$ cat src/rtl/reservation_station_if.sv
`default_nettype none
// ============================================================================
// Module   : reservation_station_if
// Desc     : Issue, CDB snoop and dispatch bundle for reservation_station.
// Revision : 1.0 - initial release
// ============================================================================
interface reservation_station_if #(
    parameter int DEPTH  = 4,
    parameter int OP_W   = 6,
    parameter int TAG_W  = 5,
    parameter int DATA_W = 32
);
    localparam int c_CNT_W = $clog2(DEPTH + 1);

    logic              issue_valid;
    logic              issue_ready;
    logic [OP_W-1:0]   issue_op;
    logic [TAG_W-1:0]  issue_dest;
    logic [TAG_W-1:0]  issue_tag_j;
    logic [TAG_W-1:0]  issue_tag_k;
    logic [DATA_W-1:0] issue_val_j;
    logic [DATA_W-1:0] issue_val_k;
    logic              cdb_broadcast;
    logic [TAG_W-1:0]  cdb_tag;
    logic [DATA_W-1:0] cdb_val;
    logic              disp_valid;
    logic              disp_ready;
    logic [OP_W-1:0]   disp_op;
    logic [TAG_W-1:0]  disp_dest;
    logic [DATA_W-1:0] disp_val_j;
    logic [DATA_W-1:0] disp_val_k;
    logic [c_CNT_W-1:0] count;

    modport master (
        output issue_valid, issue_op, issue_dest, issue_tag_j, issue_tag_k,
               issue_val_j, issue_val_k, cdb_broadcast, cdb_tag, cdb_val, disp_ready,
        input  issue_ready, disp_valid, disp_op, disp_dest, disp_val_j, disp_val_k, count
    );

    modport slave (
        input  issue_valid, issue_op, issue_dest, issue_tag_j, issue_tag_k,
               issue_val_j, issue_val_k, cdb_broadcast, cdb_tag, cdb_val, disp_ready,
        output issue_ready, disp_valid, disp_op, disp_dest, disp_val_j, disp_val_k, count
    );
endinterface
`default_nettype wire

$ cat src/rtl/reservation_station.sv
`default_nettype none
// ============================================================================
// Module   : reservation_station
// Desc     : Tomasulo reservation station; snoops the CDB and dispatches the
//            oldest ready entry. Optional macro RS_CDB_BYPASS_EN captures a
//            same-cycle CDB broadcast at issue instead of stalling the issue.
// Revision : 1.0 - initial release
// ============================================================================
module reservation_station #(
    parameter int               DEPTH       = 4,
    parameter int               OP_W        = 6,
    parameter int               TAG_W       = 5,
    parameter int               DATA_W      = 32,
    parameter logic [TAG_W-1:0] INVALID_TAG = '1
) (
    input  wire logic            clk,
    input  wire logic            rst,
    reservation_station_if.slave bus
);
    localparam int c_IDX_W = $clog2(DEPTH);
    localparam int c_CNT_W = $clog2(DEPTH + 1);

    logic [DEPTH-1:0]   r_busy;
    logic [OP_W-1:0]    r_op    [DEPTH];
    logic [TAG_W-1:0]   r_dest  [DEPTH];
    logic [TAG_W-1:0]   r_tag_j [DEPTH];
    logic [DATA_W-1:0]  r_val_j [DEPTH];
    logic [TAG_W-1:0]   r_tag_k [DEPTH];
    logic [DATA_W-1:0]  r_val_k [DEPTH];
    logic [c_IDX_W-1:0] r_age   [DEPTH];
    logic [c_CNT_W-1:0] r_count;

    logic [DEPTH-1:0]   w_ready;
    logic               w_disp_valid;
    logic [c_IDX_W-1:0] w_sel;
    logic [c_IDX_W-1:0] w_sel_age;
    logic [c_IDX_W-1:0] w_free;
    logic [c_IDX_W-1:0] w_new_age;
    logic               w_cdb_hit;
    logic               w_issue_ready;
    logic               w_issue_fire;
    logic               w_disp_fire;
    logic [TAG_W-1:0]   w_new_tag_j;
    logic [TAG_W-1:0]   w_new_tag_k;
    logic [DATA_W-1:0]  w_new_val_j;
    logic [DATA_W-1:0]  w_new_val_k;

    assign w_cdb_hit = bus.cdb_broadcast && (bus.cdb_tag != INVALID_TAG);

    // Age 0 is the oldest entry; the oldest ready entry wins regardless of index.
    always_comb begin
        w_ready      = '0;
        w_disp_valid = 1'b0;
        w_sel        = '0;
        w_sel_age    = '0;
        for (int i = 0; i < DEPTH; i++) begin
            w_ready[i] = r_busy[i] && (r_tag_j[i] == INVALID_TAG) && (r_tag_k[i] == INVALID_TAG);
            if (w_ready[i] && (!w_disp_valid || (r_age[i] < w_sel_age))) begin
                w_disp_valid = 1'b1;
                w_sel        = c_IDX_W'(i);
                w_sel_age    = r_age[i];
            end
        end
    end

    always_comb begin
        w_free = '0;
        for (int i = DEPTH - 1; i >= 0; i--) begin
            if (!r_busy[i]) begin
                w_free = c_IDX_W'(i);
            end
        end
    end

    always_comb begin
        w_new_tag_j = bus.issue_tag_j;
        w_new_val_j = bus.issue_val_j;
        w_new_tag_k = bus.issue_tag_k;
        w_new_val_k = bus.issue_val_k;
`ifdef RS_CDB_BYPASS_EN
        if (w_cdb_hit && (bus.issue_tag_j == bus.cdb_tag)) begin
            w_new_tag_j = INVALID_TAG;
            w_new_val_j = bus.cdb_val;
        end
        if (w_cdb_hit && (bus.issue_tag_k == bus.cdb_tag)) begin
            w_new_tag_k = INVALID_TAG;
            w_new_val_k = bus.cdb_val;
        end
`endif
    end

`ifdef RS_CDB_BYPASS_EN
    assign w_issue_ready = (r_count != c_CNT_W'(DEPTH));
`else
    // Without bypass an issue whose producer broadcasts this cycle would miss its wakeup.
    assign w_issue_ready = (r_count != c_CNT_W'(DEPTH)) &&
                           !(w_cdb_hit && ((bus.issue_tag_j == bus.cdb_tag) ||
                                           (bus.issue_tag_k == bus.cdb_tag)));
`endif

    assign w_issue_fire = bus.issue_valid && w_issue_ready;
    assign w_disp_fire  = w_disp_valid && bus.disp_ready;
    assign w_new_age    = c_IDX_W'(r_count - c_CNT_W'(w_disp_fire));

    always_ff @(posedge clk) begin
        if (rst) begin
            r_busy  <= '0;
            r_count <= '0;
        end else begin
            for (int i = 0; i < DEPTH; i++) begin
                if (r_busy[i] && w_cdb_hit) begin
                    if (r_tag_j[i] == bus.cdb_tag) begin
                        r_tag_j[i] <= INVALID_TAG;
                        r_val_j[i] <= bus.cdb_val;
                    end
                    if (r_tag_k[i] == bus.cdb_tag) begin
                        r_tag_k[i] <= INVALID_TAG;
                        r_val_k[i] <= bus.cdb_val;
                    end
                end
                if (w_disp_fire && r_busy[i] && (r_age[i] > w_sel_age)) begin
                    r_age[i] <= r_age[i] - c_IDX_W'(1);
                end
            end
            if (w_disp_fire) begin
                r_busy[w_sel] <= 1'b0;
            end
            if (w_issue_fire) begin
                r_busy[w_free]  <= 1'b1;
                r_op[w_free]    <= bus.issue_op;
                r_dest[w_free]  <= bus.issue_dest;
                r_tag_j[w_free] <= w_new_tag_j;
                r_val_j[w_free] <= w_new_val_j;
                r_tag_k[w_free] <= w_new_tag_k;
                r_val_k[w_free] <= w_new_val_k;
                r_age[w_free]   <= w_new_age;
            end
            case ({w_issue_fire, w_disp_fire})
                2'b10:   r_count <= r_count + c_CNT_W'(1);
                2'b01:   r_count <= r_count - c_CNT_W'(1);
                default: r_count <= r_count;
            endcase
        end
    end

    assign bus.issue_ready = w_issue_ready;
    assign bus.disp_valid  = w_disp_valid;
    assign bus.disp_op     = r_op[w_sel];
    assign bus.disp_dest   = r_dest[w_sel];
    assign bus.disp_val_j  = r_val_j[w_sel];
    assign bus.disp_val_k  = r_val_k[w_sel];
    assign bus.count       = r_count;
endmodule
`default_nettype wire

$ cat src/flat_wrapper.sv
// flat-port wrapper written by rule: the top's interface ports become plain ports
module reservation_station_flat 
#(
    parameter int               DEPTH       = 4,
    parameter int               OP_W        = 6,
    parameter int               TAG_W       = 5,
    parameter int               DATA_W      = 32,
    parameter logic [TAG_W-1:0] INVALID_TAG = '1
)
  (clk, rst, bus_issue_valid, bus_issue_op, bus_issue_dest, bus_issue_tag_j, bus_issue_tag_k, bus_issue_val_j, bus_issue_val_k, bus_cdb_broadcast, bus_cdb_tag, bus_cdb_val, bus_disp_ready, bus_issue_ready, bus_disp_valid, bus_disp_op, bus_disp_dest, bus_disp_val_j, bus_disp_val_k, bus_count);
  reservation_station_if #(.DEPTH(DEPTH), .OP_W(OP_W), .TAG_W(TAG_W), .DATA_W(DATA_W)) bus_i ();
  input  wire logic clk;
  input  wire logic rst;
  input wire logic [$bits(bus_i.issue_valid)-1:0] bus_issue_valid;
  input wire logic [$bits(bus_i.issue_op)-1:0] bus_issue_op;
  input wire logic [$bits(bus_i.issue_dest)-1:0] bus_issue_dest;
  input wire logic [$bits(bus_i.issue_tag_j)-1:0] bus_issue_tag_j;
  input wire logic [$bits(bus_i.issue_tag_k)-1:0] bus_issue_tag_k;
  input wire logic [$bits(bus_i.issue_val_j)-1:0] bus_issue_val_j;
  input wire logic [$bits(bus_i.issue_val_k)-1:0] bus_issue_val_k;
  input wire logic [$bits(bus_i.cdb_broadcast)-1:0] bus_cdb_broadcast;
  input wire logic [$bits(bus_i.cdb_tag)-1:0] bus_cdb_tag;
  input wire logic [$bits(bus_i.cdb_val)-1:0] bus_cdb_val;
  input wire logic [$bits(bus_i.disp_ready)-1:0] bus_disp_ready;
  output wire logic [$bits(bus_i.issue_ready)-1:0] bus_issue_ready;
  output wire logic [$bits(bus_i.disp_valid)-1:0] bus_disp_valid;
  output wire logic [$bits(bus_i.disp_op)-1:0] bus_disp_op;
  output wire logic [$bits(bus_i.disp_dest)-1:0] bus_disp_dest;
  output wire logic [$bits(bus_i.disp_val_j)-1:0] bus_disp_val_j;
  output wire logic [$bits(bus_i.disp_val_k)-1:0] bus_disp_val_k;
  output wire logic [$bits(bus_i.count)-1:0] bus_count;
  assign bus_i.issue_valid = bus_issue_valid;
  assign bus_i.issue_op = bus_issue_op;
  assign bus_i.issue_dest = bus_issue_dest;
  assign bus_i.issue_tag_j = bus_issue_tag_j;
  assign bus_i.issue_tag_k = bus_issue_tag_k;
  assign bus_i.issue_val_j = bus_issue_val_j;
  assign bus_i.issue_val_k = bus_issue_val_k;
  assign bus_i.cdb_broadcast = bus_cdb_broadcast;
  assign bus_i.cdb_tag = bus_cdb_tag;
  assign bus_i.cdb_val = bus_cdb_val;
  assign bus_i.disp_ready = bus_disp_ready;
  assign bus_issue_ready = bus_i.issue_ready;
  assign bus_disp_valid = bus_i.disp_valid;
  assign bus_disp_op = bus_i.disp_op;
  assign bus_disp_dest = bus_i.disp_dest;
  assign bus_disp_val_j = bus_i.disp_val_j;
  assign bus_disp_val_k = bus_i.disp_val_k;
  assign bus_count = bus_i.count;
  reservation_station #(.DEPTH(DEPTH), .OP_W(OP_W), .TAG_W(TAG_W), .DATA_W(DATA_W), .INVALID_TAG(INVALID_TAG)) u_core (.clk(clk), .rst(rst), .bus(bus_i));
endmodule
$ cat config.mk
export PLATFORM = ihp-sg13g2
export DESIGN_NAME = reservation_station_flat
export DESIGN_NICKNAME = d
export VERILOG_FILES = /design/src/rtl/reservation_station_if.sv /design/src/rtl/reservation_station.sv /design/src/flat_wrapper.sv
export SDC_FILE = /design/constraint.sdc
export NUM_CORES = 1
export LEC_CHECK = 0
export BUFFER_PORTS_ARGS = -buffer_cell sg13g2_buf_2
export CAP_MARGIN = 15
export CELL_PAD_IN_SITES_DETAIL_PLACEMENT = 0
export CELL_PAD_IN_SITES_GLOBAL_PLACEMENT = 1
export CORE_MARGIN = 17
export CORE_UTILIZATION = 43
export DETAILED_ROUTE_END_ITERATION = 8
export GPL_ROUTABILITY_DRIVEN = 0
export GPL_TIMING_DRIVEN = 0
export PLACE_DENSITY = 0.85
export SETUP_SLACK_MARGIN = 0.2
export SYNTH_ARGS = -nofsm -noshare
export SYNTH_HDL_FRONTEND = slang
export SYNTH_SLANG_ARGS = --single-unit
$ cat constraint.sdc
create_clock -name clk -period 1.8 [get_ports clk]
set_clock_uncertainty 0.05 [all_clocks]
set_input_delay 0 -clock clk [delete_from_list [all_inputs] [get_ports clk]]
set_output_delay 0 -clock clk [all_outputs]
set_load 0.05 [all_outputs]
; ---- Word level (Yosys, flattened, before mapping)
; Memory sizes are Yosys's and may differ from the RTL's.
; Index checks and enable logic that the tools add are counted.
[word_totals]
regBits = 7
ram_bits = 348
input_bits = 127
out_inout_bits = 80
elab_cells = 161
memories = 7
[classes]
addsub = 7
magnitude_cmp = 11
eq_ne = 22
n_mux = 70
bitwise = 3
n_reduce_logical = 39
[mem_list]
columns = name, words, word_bits, read_ports, rd_clocked_by_memory_dff, wr, line
row1 = u_core.r_val_j, 4, 32, 1, 0, 5, reservation_station.sv:27  ; logic [DATA_W-1:0] r_val_j [DEPTH];
row2 = u_core.r_val_k, 4, 32, 1, 0, 5, reservation_station.sv:29  ; logic [DATA_W-1:0] r_val_k [DEPTH];
row3 = u_core.r_op, 4, 6, 1, 0, 1, reservation_station.sv:24  ; logic [OP_W-1:0] r_op [DEPTH];
row4 = u_core.r_dest, 4, 5, 1, 0, 1, reservation_station.sv:25  ; logic [TAG_W-1:0] r_dest [DEPTH];
row5 = u_core.r_tag_j, 4, 5, 4, 0, 5, reservation_station.sv:26  ; logic [TAG_W-1:0] r_tag_j [DEPTH];
row6 = u_core.r_tag_k, 4, 5, 4, 0, 5, reservation_station.sv:28  ; logic [TAG_W-1:0] r_tag_k [DEPTH];
row7 = 1 more memories, -, -, -, -, -, -
[op_table]
columns = cell, n
row1 = two-way mux 1 bit, 54
row2 = == test 5 bit, 10
row3 = == test 5 bit (second input constant), 8
row4 = logical AND 1 bit, 30
row5 = two-way mux 2 bit, 10
row6 = two-way mux 4 bit, 3
row7 = > comparator 2 bit, 4
row8 = subtractor 2 x 1 -> 2 bit (second input constant), 4
row9 = < comparator 2 bit, 3
row10 = < comparator 2 x 3 -> 1 bit (second input constant), 2
row11 = one-hot mux 3 bit (2 select lines), 1
row12 = inequality test 5 bit (second input constant), 1
row13 = bitwise AND 4 bit, 1
row14 = demux 1 bit (select 2 bit), 2
row15 = greater-or-equal comparator 2 x 1 -> 1 bit (second input constant), 2
row16 = zero test 1 bit, 4
row17 = logical OR 1 bit, 4
row18 = NOT 4 bit, 1
row19 = bitwise OR 4 bit, 1
row20 = adder 3 x 1 -> 3 bit (second input constant), 1
row21 = inequality test 3 bit (second input constant), 1
row22 = subtractor 3 x 1 -> 3 bit (second input constant), 1
row23 = == test 2 x 1 -> 1 bit (second input constant), 1
row24 = == test 2 bit (second input constant), 1
row25 = other kinds (2), 2

; ---- Longest topological paths before layout
; Gate-level depths: netlist of the first run.
; An unclocked memory read counts as a cell.
[depth]
word_depth = 27
mapped_depth = 14

; ---- Worst setup path before layout of the first run
; No wires, ideal clock.
[synth_timing]
path_kind = register to output
start = memory u_core.r_tag_j[0][3]
end = output bus_disp_val_j[0]
arrival_ps = 1831
t_required_ps = 1750
slack_ps = -81
stages_incl_launch_ff = 13
cell_sequence = dfrbpq_1 > buf_4 > nand4_1 > nor4_2 > nor2b_1 > nand3b_1 > a21o_2 > a22oi_1 > or3_1 > buf_8 > buf_16 > buf_16 > o21ai_1
[synth_lines]
columns = item, line
row1 = "start, declared", reservation_station.sv:26
row2 = "end, declared", flat_wrapper.sv:29  ; output wire logic [$bits(bus_i.disp_val_j)-1:0] bus_disp_val_j;

==> summary.txt, run 1 <==
Status
  – Status: finished with violations
  – Failing checks: setup timing

Die
  – Die Wd: 328 um
  – Die height: 328 um
  – FP Rows: 77
  – Die ar.: 0.108 mm2
  – Initial Util: 43.5%
  – I/O pins: 207
  – # Taps: 0
  – Core area: 0.0855 mm2

Critical path
  – Critical path class: flop to output port
  – Slowest stage cell on the critical path: nor4_2
  – Crit start category: flop
  – Reg2reg path depth: 15
  – CP cell instances: buf_8, nand4_1, nor4_2, buf_1, and2_1, o21ai_1, buf_1, buf_1, a22oi_1, nor2b_2, buf_8, buf_16, buf_2, buf_4, nand2_1, o21ai_1, o21ai_1, buf_2
  – CP arrival: 2.52 ns
  – Reg2reg end: u_core.r_busy[3]
  – WP data required: 1.75 ns
  – Reg2Reg Setup Slack: -0.24 ns
  – Reg-to-reg startpoint: u_core.r_tag_k[0][4]
  – Worst-path fanout max: 8
  – CP max stage delay: 0.24 ns
  – Crit. End Element: output port

Timing
  – Max-fanout violation count: 0
  – Unrepaired setup endpoints after global routing: yes
  – Slew headroom: 86.9%
  – Hold Fails Final Rpt: 0
  – FMAX: 0.389 GHz
  – Actual slew at the worst max-slew pin: 0.329 ns
  – Final worst setup slack: -0.771 ns
  – Setup violators final: 112
  – Final worst path period share: 143%
  – Final slew viol count: 0
  – Minimum clock period: 2.57 ns
  – Setup TNS: -55.10 ns

Synth
  – Mux share of post-synthesis cell area: 2.19%
  – Largest family of logic cells by synthesized area: compound AO/OA/AOI/OAI gates
  – Compound-Gate Fraction of Synth Area: 20.9%
  – Fraction of the mapped netlist area in simple logic gates: 20.2%
  – Post-synth top flop: dfrbpq_1
  – FF+latch count, synth: 355
  – Top cell type's share of synthesized area: 46.7%
  – Post-synth top area cell: dfrbpq_1
  – Mapped Cells: 2505
  – Netlist Area Pre-Place: 0.0372 mm2
  – Synth unique cells: 36
  – Seq/Total Area, Yosys: 46.7%
  – Syn avg cell area: 14.9 um2
  – Top post-synthesis cells by area: dfrbpq_1, o21ai_1, a21oi_1, nor2b_1, nand2_1
  – Xor and xnor fraction of the mapped netlist area: 2.15%
  – Yosys warns: 1

Final layout
  – FF/Latch Area: 0.0174 mm2
  – Final instance area: 0.0546 mm2
  – Non-Filler Instances: 3535
  – Area delta synth->final: 46.8%
  – Nets@finish: 3660
  – Fillers: 4102
  – Final Util: 63.9%
  – Share of post-route cells with drive strength above 1: 20.5%
  – Ant diodes: 0
  – Area of the multi-input gates: 0.0173 mm2

Detailed routing
  – Drt drc: 0
  – Vias: 21900
  – Vias per inst: 6.21
  – Drt first pass iters: 5
  – First DRT Iteration DRCs: 1681
  – Routed length per instance: 34.6 um
  – Final WL: 122 mm
  – Antenna Violating Nets Remaining: 0

Global route
  – Antenna violations before repair: 0
  – Vias in the first global route: 21000
  – First-pass GRT wire length: 170 mm
  – Overall Global Routing Usage: 14.0%
  – Total grt overflow: 0
  – Pin count of the biggest net entering global routing: 9

Clock tree
  – CTS Buffer Depth: 3
  – CTS tree: done
  – Clk slew on worst S/H paths: 0.03 ns
  – CTS root buf: buf_16
  – H-tree lvl count: 3
  – Insertion delay to the later sink of the worst-skew pair: 0.29 ns
  – Clock sink count: 355
  – CTS buffer count: 54

Run
  – MaxCap Viol Count: 0

Worst hold path
  – Worst min path class: input port to flop
  – Hold EP: u_core.r_val_j[0][10]
  – Worst Hold Launch: bus_cdb_val[10]
  – Hold path depth: 3

Power and ir drop
  – PwrDens: 485 mW/mm2
  – Static Leak: 2480 nW
  – Peak VDD IR: 18700 uV

Place
  – Detailed placement HPWL: 91.8 mm
  – Area after DPL: 0.0427 mm2
  – Pre-CTS WS: -1.76 ns
  – Buffers added on ports: 172
  – Inst Count DP: 3214
[final cells by class]
cell class | count | share of cell area [%]
flip-flops and latches | 355 | 31.8
multi-input cells | 1856 | 31.6
repair buffers | 618 | 18.4
plain buffers | 269 | 8.35
clock buffers | 58 | 4.81
tie cells | 355 | 4.72
inverters | 24 | 0.249
[per-stage QoR]
| stage | total power, mW | hold WS (ns) |
|---|---|---|
| finish | 26.5 | 0.0327 |
| detailed placement | 18.4 | 0.140 |
| CTS | 26.0 | 0.00233 |
| global placement | 18.2 | 0.136 |
| floorplan | 17.1 | 0.0456 |
| global route | 27.3 | 0.0254 |
[flip-flops by register name, indices dropped and copies added (netlist names)]
register	flops
u_core.r_age	8
u_core.r_val_k	128
u_core.r_tag_k	20
u_core.r_op	24
u_core.r_val_j	128
u_core.r_dest	20
u_core.bus.count	3
u_core.r_tag_j	20
u_core.r_busy	4
[Yosys cell counts (all sizes together) (18+ instances only)]
library cell    n
a21oi         405
buf           269
dfrbpq        355
inv            24
mux2           45
nand2         299
nand2b         89
nand3          19
nand4          18
nor2          161
nor2b         265
nor3           19
o21ai         431
xnor2          29
xor2           26
[worst max-delay path by stage]
stage,from,to,slack [ns]
finish,u_core.r_tag_k[0][4],bus_disp_val_j[0],-0.77
global route,u_core.r_tag_k[0][4],bus_disp_val_j[5],-0.93
CTS,u_core.r_busy[1],bus_disp_val_k[22],-0.78
detailed placement,u_core.r_busy[3],bus_disp_val_j[5],-1.76
global placement,bus_cdb_tag[0],u_core.r_op[3][5],-0.43
floorplan,u_core.r_tag_k[0][1],bus_disp_val_j[0],-0.06
[power breakdown]
part,switching (mW),total (mW),internal (mW)
clock network,2.52,7.20,4.68
logic,2.90,5.51,2.61
registers,0.623,13.8,13.2
total,6.04,26.5,20.5
[cell families after synthesis]
group | after synthesis
xor gates and xnor gates | 55
other | 1
DFF | 355
AOI/OAI and AO/OA | 850
and+or+nand+nor | 906
muxes | 45
buffers and inverters | 293
[layer usage]
layer	vias to the layer above	wire, um	global-route usage, %
Metal5	-	139	0
Metal4	23	8830	0.956
Metal3	1065	54300	23.3
Metal2	10400	59200	32.7
Metal1	10400	-	-
[worst max-delay path: cells and delay by family (launching register included)]
kind	cells	cell delay [ns]
DFF	1	0.19
and+or+nand+nor	5	0.59
AOI/OAI and AO/OA	4	0.47
buffers and inverters	9	0.95
[repair_timing]
action	CTS	global route
pin swaps	60	90
endpoints found under the setup margin	430	430
setup buffers	84	70
hold buffers	109	0
endpoints found under the hold margin	345	0
resized for setup	471	371
cloned	0	0
[placed cells by master (no fill, tap or decap), types with 7 or more instances in the layout]
| master | instances |
|---|---|
| nand2_1 | 274 |
| nor4_2 | 11 |
| nand2b_1 | 89 |
| buf_4 | 128 |
| mux2_1 | 45 |
| buf_8 | 140 |
| buf_16 | 152 |
| nand3_1 | 19 |
| buf_2 | 217 |
| tiehi | 355 |
| a21oi_1 | 374 |
| nor2_2 | 8 |
| nand2_2 | 25 |
| a21oi_2 | 31 |
| nor2_1 | 153 |
| o21ai_1 | 431 |
| xor2_1 | 26 |
| inv_1 | 21 |
| dlygate4sd3_1 | 109 |
| or2_1 | 7 |
| nand4_1 | 18 |
| dfrbpq_1 | 352 |
| xnor2_1 | 29 |
| nor2b_1 | 261 |
| nor3_1 | 17 |
| buf_1 | 199 |
| a22oi_1 | 8 |
Note: power is estimated with default switching activity, not from simulation.
==> run 2: changes to the inputs <==
CORE_UTILIZATION = 51   (was 43)
CTS_CLUSTER_SIZE = 8   (was default)
PLACE_DENSITY = 0.94   (was 0.85)
clock period = 3.13 ns   (was 1.8 ns; I/O delays follow)
==> run 2 against run 1 <==
  * The run now ends clean
  * Global-route usage increased by 1.4 points
  * Final cell count is 2.7% lower
  * Flip-flop and latch count is the same
  * Combinational power shrank 48%
  * Wire length decreased by 8.0%
  * Highest routed layer unchanged
  * Largest power group unchanged
  * Non-clock buffer count decreased by 97
  * Die area shrank 14%
  * Power down 45%
  * Critical path depth is the same
  * Clock-buffer cell count did not move
==> summary.txt, run 2 (synthesis results as in run 1) <==
Status
  – Status: completed (was finished with violations)

Final layout
  – Commonest non-fill, non-tap cells in the layout: o21ai_1, a21oi_1, tiehi, dfrbpq_1, nand2_1 (unchanged)
  – Largest regs: u_core.r_val_j (128), u_core.r_val_k (128), u_core.r_op (24) (unchanged)
  – Final instance area: 0.0480 mm2 (was 0.0546 mm2)
  – Nets@finish: 3563 (was 3660)
  – Area delta synth->final: 28.9% (was 46.8%)
  – Commonest non-fill, non-tap cell in the layout: o21ai_1 (unchanged)
  – Ant diodes: 0 (unchanged)
  – Share of post-route cells with drive strength above 1: 11.9% (was 20.5%)
  – Fillers: 3605 (was 4102)

Power and ir drop
  – Overall Power: 14.7 mW (was 26.5 mW)
  – Peak VDD IR: 9340 uV (was 18700 uV)
  – PwrDens: 306 mW/mm2 (was 485 mW/mm2)
  – Static Leak: 1780 nW (was 2480 nW)

Critical path
  – Crit. End Element: output port (unchanged)
  – CP arrival: 2.75 ns (was 2.52 ns)
  – Critical path class: flop to output port (unchanged)
  – WP data required: 3.08 ns (was 1.75 ns)
  – Worst-path fanout max: 8 (unchanged)
  – Crit start category: flop (unchanged)

Die
  – Die Wd: 304 um (was 328 um)
  – # Taps: 0 (unchanged)
  – Die height: 304 um (was 328 um)
  – Core area: 0.0714 mm2 (was 0.0855 mm2)
  – I/O pins: 207 (unchanged)
  – FP Rows: 70 (was 77)
  – Die ar.: 0.0925 mm2 (was 0.108 mm2)
  – Initial Util: 52.1% (was 43.5%)

Place
  – Detailed placement HPWL: 88.1 mm (was 91.8 mm)
  – Pre-CTS WS: -0.546 ns (was -1.76 ns)
  – Area after DPL: 0.0427 mm2 (about the same)
  – Buffers added on ports: 172 (unchanged)

Timing
  – Minimum clock period: 2.80 ns
  – Final slew viol count: 0 (unchanged)
  – Actual slew at the worst max-slew pin: 0.511 ns (was 0.329 ns)
  – Hold_ws: 0.177 ns (was 0.0327 ns)
  – Unrepaired setup endpoints after global routing: yes (unchanged)
  – Final worst setup slack: 0.332 ns (was -0.771 ns)
  – FMAX: 0.357 GHz
  – Hold Fails Final Rpt: 0 (unchanged)
  – Max-fanout violation count: 0 (unchanged)
  – Slew headroom: 79.6% (was 86.9%)
  – Setup TNS: 0 ns (was -55.10 ns)
  – Setup violators final: 0 (was 112)
  – Final worst path period share: 89.4%

Clock tree
  – H-tree lvl count: 3 (unchanged)
  – Insertion delay to the later sink of the worst-skew pair: 0.34 ns (was 0.29 ns)
  – CTS Buffer Depth: 3 (unchanged)
  – CTS buffer count: 54 (unchanged)
  – CTS root buf: buf_8 (was buf_16)
  – CTS tree: done (unchanged)
  – Clk slew on worst S/H paths: 0.03 ns (about the same)
  – Clock sink count: 355 (unchanged)

Global route
  – Most used routing layer: Metal2 (unchanged)
  – Antenna violations before repair: 0 (unchanged)
  – Grt Metal4 use: 1.70% (was 0.956%)
  – Overall Global Routing Usage: 15.4% (was 14.0%)
  – Pin count of the biggest net entering global routing: 9 (unchanged)
  – Total grt overflow: 0 (unchanged)
  – First-pass GRT wire length: 163 mm (was 170 mm)
  – Vias in the first global route: 20600 (was 21000)
  – GR Util Metal3: 23.8% (was 23.3%)
  – Metal2 Usage GRT: 37.8% (was 32.7%)

Detailed routing
  – Final WL: 113 mm (was 122 mm)
  – Antenna Violating Nets Remaining: 0 (unchanged)
  – Vias per inst: 6.23 (was 6.21)
  – First DRT Iteration DRCs: 2051 (was 1681)
  – Drt drc: 0 (unchanged)
  – Routed length per instance: 32.8 um (was 34.6 um)
  – Vias: 21400 (was 21900)
  – Drt first pass iters: 5 (unchanged)

Worst hold path
  – Worst min path class: input port to flop (unchanged)

Run
  – MaxCap Viol Count: 0 (unchanged)
==> run 2: cell count changes in the layout (fill, tap and decap cells not counted), moves of 7 or more <==
cell / change
buf_8: -124
buf_1: +94
buf_16: -94
buf_4: -77
buf_2: +53
dlygate4sd3_1: +51
a21oi_1: +30
a21oi_2: -30
nand2_1: +23
nand2_2: -23
nor2_1: +8
nor2_2: -8
nor4_1: +7
nor4_2: -7
==> run 2: timing repair <==
item | CTS | global route
cloned | 0 | 0
hold buffers | 160 | 0
endpoints found under the hold margin | 346 | 0
resized for setup | 19 | 27
pin swaps | 5 | 7
endpoints found under the setup margin | 76 | 152
setup buffers | 6 | 0
==> run 2: final timing paths <==
kind	startpoint	end	slack, ns	depth (start not counted)
min	bus_issue_val_j[22]	u_core.r_val_j[1][22]	0.18	4
max reg2reg	u_core.bus.count[0]	u_core.r_val_k[3][8]	0.34	15
min reg2reg	u_core.r_dest[0][1]	u_core.r_dest[0][1]	0.26	1
max	u_core.r_tag_k[0][3]	bus_disp_val_k[25]	0.33	18
==> run 2: metrics by stage <==
step,util (%),instances
after floorplan,-,2859
after CTS,67.0,3438
after global routing,67.2,3438
final,67.2,3438
after detailed placement,59.8,3214
after global placement,57.9,3031
==> run 2: power by group <==
group          internal [mW]  switching (mW)
clock                   2.47            1.41
sequential              7.58           0.348
combinational           1.31            1.54
total                   11.4            3.30
==> run 2: per-layer routing <==
layer / wire [um] / up-vias
Metal5: 107 / -
Metal4: 10400 / 20
Metal3: 47900 / 1162
Metal2: 54200 / 10100
Metal1: - / 10200
==> run 2: final cells by class <==
class | count | area [um2] | share of cell area (%)
tie | 355 | 2580 | 5.37
clock buffer | 58 | 2430 | 5.08
buffer | 269 | 2780 | 5.80
timing repair buffer | 521 | 5720 | 11.9
multi-input combinational | 1856 | 16900 | 35.3
sequential | 355 | 17400 | 36.3
inverter | 24 | 131 | 0.272
==> run 2: critical path, stage by stage, from the launching register on <==
cell	delay, ns
dfrbpq_1	0.18
buf_2	0.10
nand4_1	0.18
nor4_2	0.18
buf_2	0.14
buf_1	0.08
nand2_1	0.05
nand2_1	0.06
buf_2	0.13
buf_8	0.12
buf_4	0.11
buf_4	0.15
buf_2	0.14
buf_4	0.15
o21ai_1	0.09
nand2_1	0.06
o21ai_1	0.07
o21ai_1	0.23
buf_4	0.20
==> run 3: changes to the inputs <==
ABC_CLOCK_PERIOD_IN_PS = 2630   (was default)
BUFFER_PORTS_ARGS = -buffer_cell sg13g2_buf_1   (was -buffer_cell sg13g2_buf_2)
CORE_UTILIZATION = 47   (was 51)
PLACE_DENSITY = 0.88   (was 0.94)
clock period = 2.63 ns   (was 3.13 ns; I/O delays follow)
==> run 3 against run 2 <==
  * Cell area grew 3.0%
  * Worst hold slack lost 0.11 ns
  * Die area grew 7.5%
  * First-iteration DRC count is 17% lower
  * Clock power is 27% higher
  * Flip-flop and latch count unchanged
  * Power grew 22%
==> summary.txt, run 3 (synthesis results as in run 1) <==
Status
  – Status: completed (unchanged)

Timing
  – Final slew viol count: 0 (unchanged)
  – Max-fanout violation count: 0 (unchanged)
  – Slew headroom: 82.5% (was 79.6%)
  – FMAX: 0.388 GHz
  – Unrepaired setup endpoints after global routing: yes (unchanged)
  – Final worst path period share: 98.0%
  – Final worst setup slack: 0.0516 ns (was 0.332 ns)
  – Hold Fails Final Rpt: 0 (unchanged)
  – Setup violators final: 0 (unchanged)
  – Minimum clock period: 2.58 ns
  – Hold_ws: 0.0630 ns (was 0.177 ns)
  – Actual slew at the worst max-slew pin: 0.438 ns (was 0.511 ns)

Die
  – Core area: 0.0775 mm2 (was 0.0714 mm2)
  – Die Wd: 315 um (was 304 um)
  – Initial Util: 48.0% (was 52.1%)
  – I/O pins: 207 (unchanged)
  – FP Rows: 73 (was 70)
  – Die ar.: 0.0995 mm2 (was 0.0925 mm2)
  – # Taps: 0 (unchanged)
  – Die height: 315 um (was 304 um)

Global route
  – Overall Global Routing Usage: 14.6% (was 15.4%)
  – Total grt overflow: 0 (unchanged)
  – Vias in the first global route: 20700 (was 20600)
  – Antenna violations before repair: 0 (unchanged)
  – Pin count of the biggest net entering global routing: 9 (unchanged)
  – First-pass GRT wire length: 163 mm (about the same)

Critical path
  – Cell mode on critical path: buf_16
  – Crit start category: flop (unchanged)
  – Reg-to-reg startpoint: u_core.r_busy[1] (was u_core.bus.count[0])
  – Critical path class: flop to output port (unchanged)
  – CP cell instances: nand4_1, buf_4, nor4_2, buf_2, nand2_2, o21ai_1, a21o_2, a22oi_1, or3_1, buf_8, buf_16, buf_16, buf_16, buf_16, buf_16, o21ai_1, buf_2 (was buf_2, nand4_1, nor4_2, buf_2, buf_1, nand2_1, nand2_1, buf_2, buf_8, buf_4, buf_4, buf_2, buf_4, o21ai_1, nand2_1, o21ai_1, o21ai_1, buf_4)
  – Worst-path fanout max: 8 (unchanged)
  – Reg2reg end: u_core.r_val_k[1][26] (was u_core.r_val_k[3][8])
  – CP arrival: 2.53 ns (was 2.75 ns)
  – CP max stage delay: 0.25 ns (was 0.23 ns)
  – Crit. End Element: output port (unchanged)
  – Slowest stage cell on the critical path: o21ai_1 (unchanged)
  – Reg2reg path depth: 12 (was 15)
  – Reg2Reg Setup Slack: 0.31 ns (was 0.34 ns)
  – WP data required: 2.58 ns (was 3.08 ns)

Detailed routing
  – Antenna Violating Nets Remaining: 0 (unchanged)
  – First DRT Iteration DRCs: 1702 (was 2051)
  – Vias: 21000 (was 21400)
  – Routed length per instance: 33.1 um (was 32.8 um)
  – Vias per inst: 6.10 (was 6.23)
  – Drt drc: 0 (unchanged)
  – Final WL: 114 mm (was 113 mm)
  – Drt first pass iters: 5 (unchanged)

Final layout
  – Ant diodes: 0 (unchanged)
  – FF/Latch Area: 0.0174 mm2 (unchanged)
  – Commonest non-fill, non-tap cells in the layout: o21ai_1, a21oi_1, buf_1, tiehi, dfrbpq_1 (was o21ai_1, a21oi_1, tiehi, dfrbpq_1, nand2_1)
  – Non-Filler Instances: 3446 (was 3438)
  – Final instance area: 0.0494 mm2 (was 0.0480 mm2)
  – Commonest non-fill, non-tap cell in the layout: o21ai_1 (unchanged)
  – Fillers: 3990 (was 3605)
  – Area of the multi-input gates: 0.0169 mm2 (about the same)
  – Largest regs: u_core.r_val_j (128), u_core.r_val_k (128), u_core.r_op (24) (unchanged)
  – Final Util: 63.8% (was 67.2%)
  – Area delta synth->final: 32.8% (was 28.9%)
  – Nets@finish: 3571 (was 3563)
  – Share of post-route cells with drive strength above 1: 11.4% (was 11.9%)

Worst hold path
  – Hold path depth: 3 (was 4)
  – Hold EP: u_core.r_val_k[3][0] (was u_core.r_val_j[1][22])
  – Worst min path class: input port to flop (unchanged)
  – Worst Hold Launch: bus_cdb_val[0] (was bus_issue_val_j[22])

Place
  – Area after DPL: 0.0424 mm2 (was 0.0427 mm2)
  – Detailed placement HPWL: 89.4 mm (was 88.1 mm)
  – Inst Count DP: 3214 (unchanged)
  – Pre-CTS WS: -1.06 ns (was -0.546 ns)
  – Buffers added on ports: 172 (unchanged)

Clock tree
  – H-tree lvl count: 3 (unchanged)
  – CTS Buffer Depth: 3 (unchanged)
  – Clock sink count: 355 (unchanged)
  – CTS tree: done (unchanged)
  – Insertion delay to the later sink of the worst-skew pair: 0.29 ns (was 0.34 ns)
  – Clk slew on worst S/H paths: 0.03 ns (about the same)
  – CTS root buf: buf_16 (was buf_8)
  – CTS buffer count: 54 (unchanged)

Power and ir drop
  – Peak VDD IR: 15300 uV (was 9340 uV)
  – PwrDens: 361 mW/mm2 (was 306 mW/mm2)
  – Static Leak: 2110 nW (was 1780 nW)

Run
  – MaxCap Viol Count: 0 (unchanged)
## run 3: cell types whose count changed in the layout (fill, tap and decap cells not counted), sizes merged
cell | previous run | this run
buf | 688 | 732
dlygate4sd3 | 160 | 124
## run 3: critical path, delay by kind of cell (launching register included)
| family | cells | cell delay [ns] |
|---|---|---|
| compound gates | 4 | 0.58 |
| buf+inv | 9 | 0.98 |
| flops | 1 | 0.21 |
| simple gates | 4 | 0.47 |
## run 3: report_power, final
group / total [mW] / switching [mW] / internal, mW
combinational: 3.46 / 1.83 / 1.63
sequential: 9.43 / 0.413 / 9.02
clock: 4.92 / 1.72 / 3.21
total: 17.8 / 3.96 / 13.9
## run 3: how the worst max path moves through the flow
stage	to	slack (ns)	start
2_1_floorplan	bus_disp_val_j[0]	0.75	u_core.r_tag_j[0][3]
3_3_place_gp	bus_disp_val_j[4]	0.33	u_core.r_tag_j[1][2]
3_5_place_dp	bus_disp_val_k[26]	-1.06	u_core.r_tag_j[1][0]
4_1_cts	bus_disp_val_j[0]	0.09	u_core.r_busy[1]
5_1_grt	bus_disp_val_k[15]	-0.04	u_core.r_busy[1]
6_report	bus_disp_val_k[26]	0.05	u_core.r_tag_j[1][0]
## run 3: metal layers
| metal | up-vias | wire length, um | track usage (%) |
|---|---|---|---|
| Metal1 | 10200 | - | - |
| Metal2 | 9776 | 55700 | 35.3 |
| Metal3 | 997 | 48700 | 22.8 |
| Metal4 | 36 | 9010 | 1.40 |
| Metal5 | - | 507 | 0.145 |
## run 3: repair_timing
item	in CTS	in global routing
endpoints found under the hold margin	344	0
pin swaps	59	36
setup endpoints to repair	206	267
setup buffers	38	12
gates resized for setup	246	107
hold buffers	124	0
## run 3: layout make-up
type / instances / share of cell area (%)
Buffer: 269 / 6.02
Clock buffer: 58 / 5.32
Inverter: 24 / 0.264
Multi-Input combinational cell: 1856 / 34.3
Sequential cell: 355 / 35.2
Tie cell: 355 / 5.21
Timing Repair Buffer: 529 / 13.7
## run 3: per-stage QoR
step	TNS (ns)	power (mW)
final	0	17.8
after global routing	-0.580	18.4
after CTS	0	17.7
after detailed placement	-108.91	12.5
after global placement	0	12.3
after floorplan	0	11.7
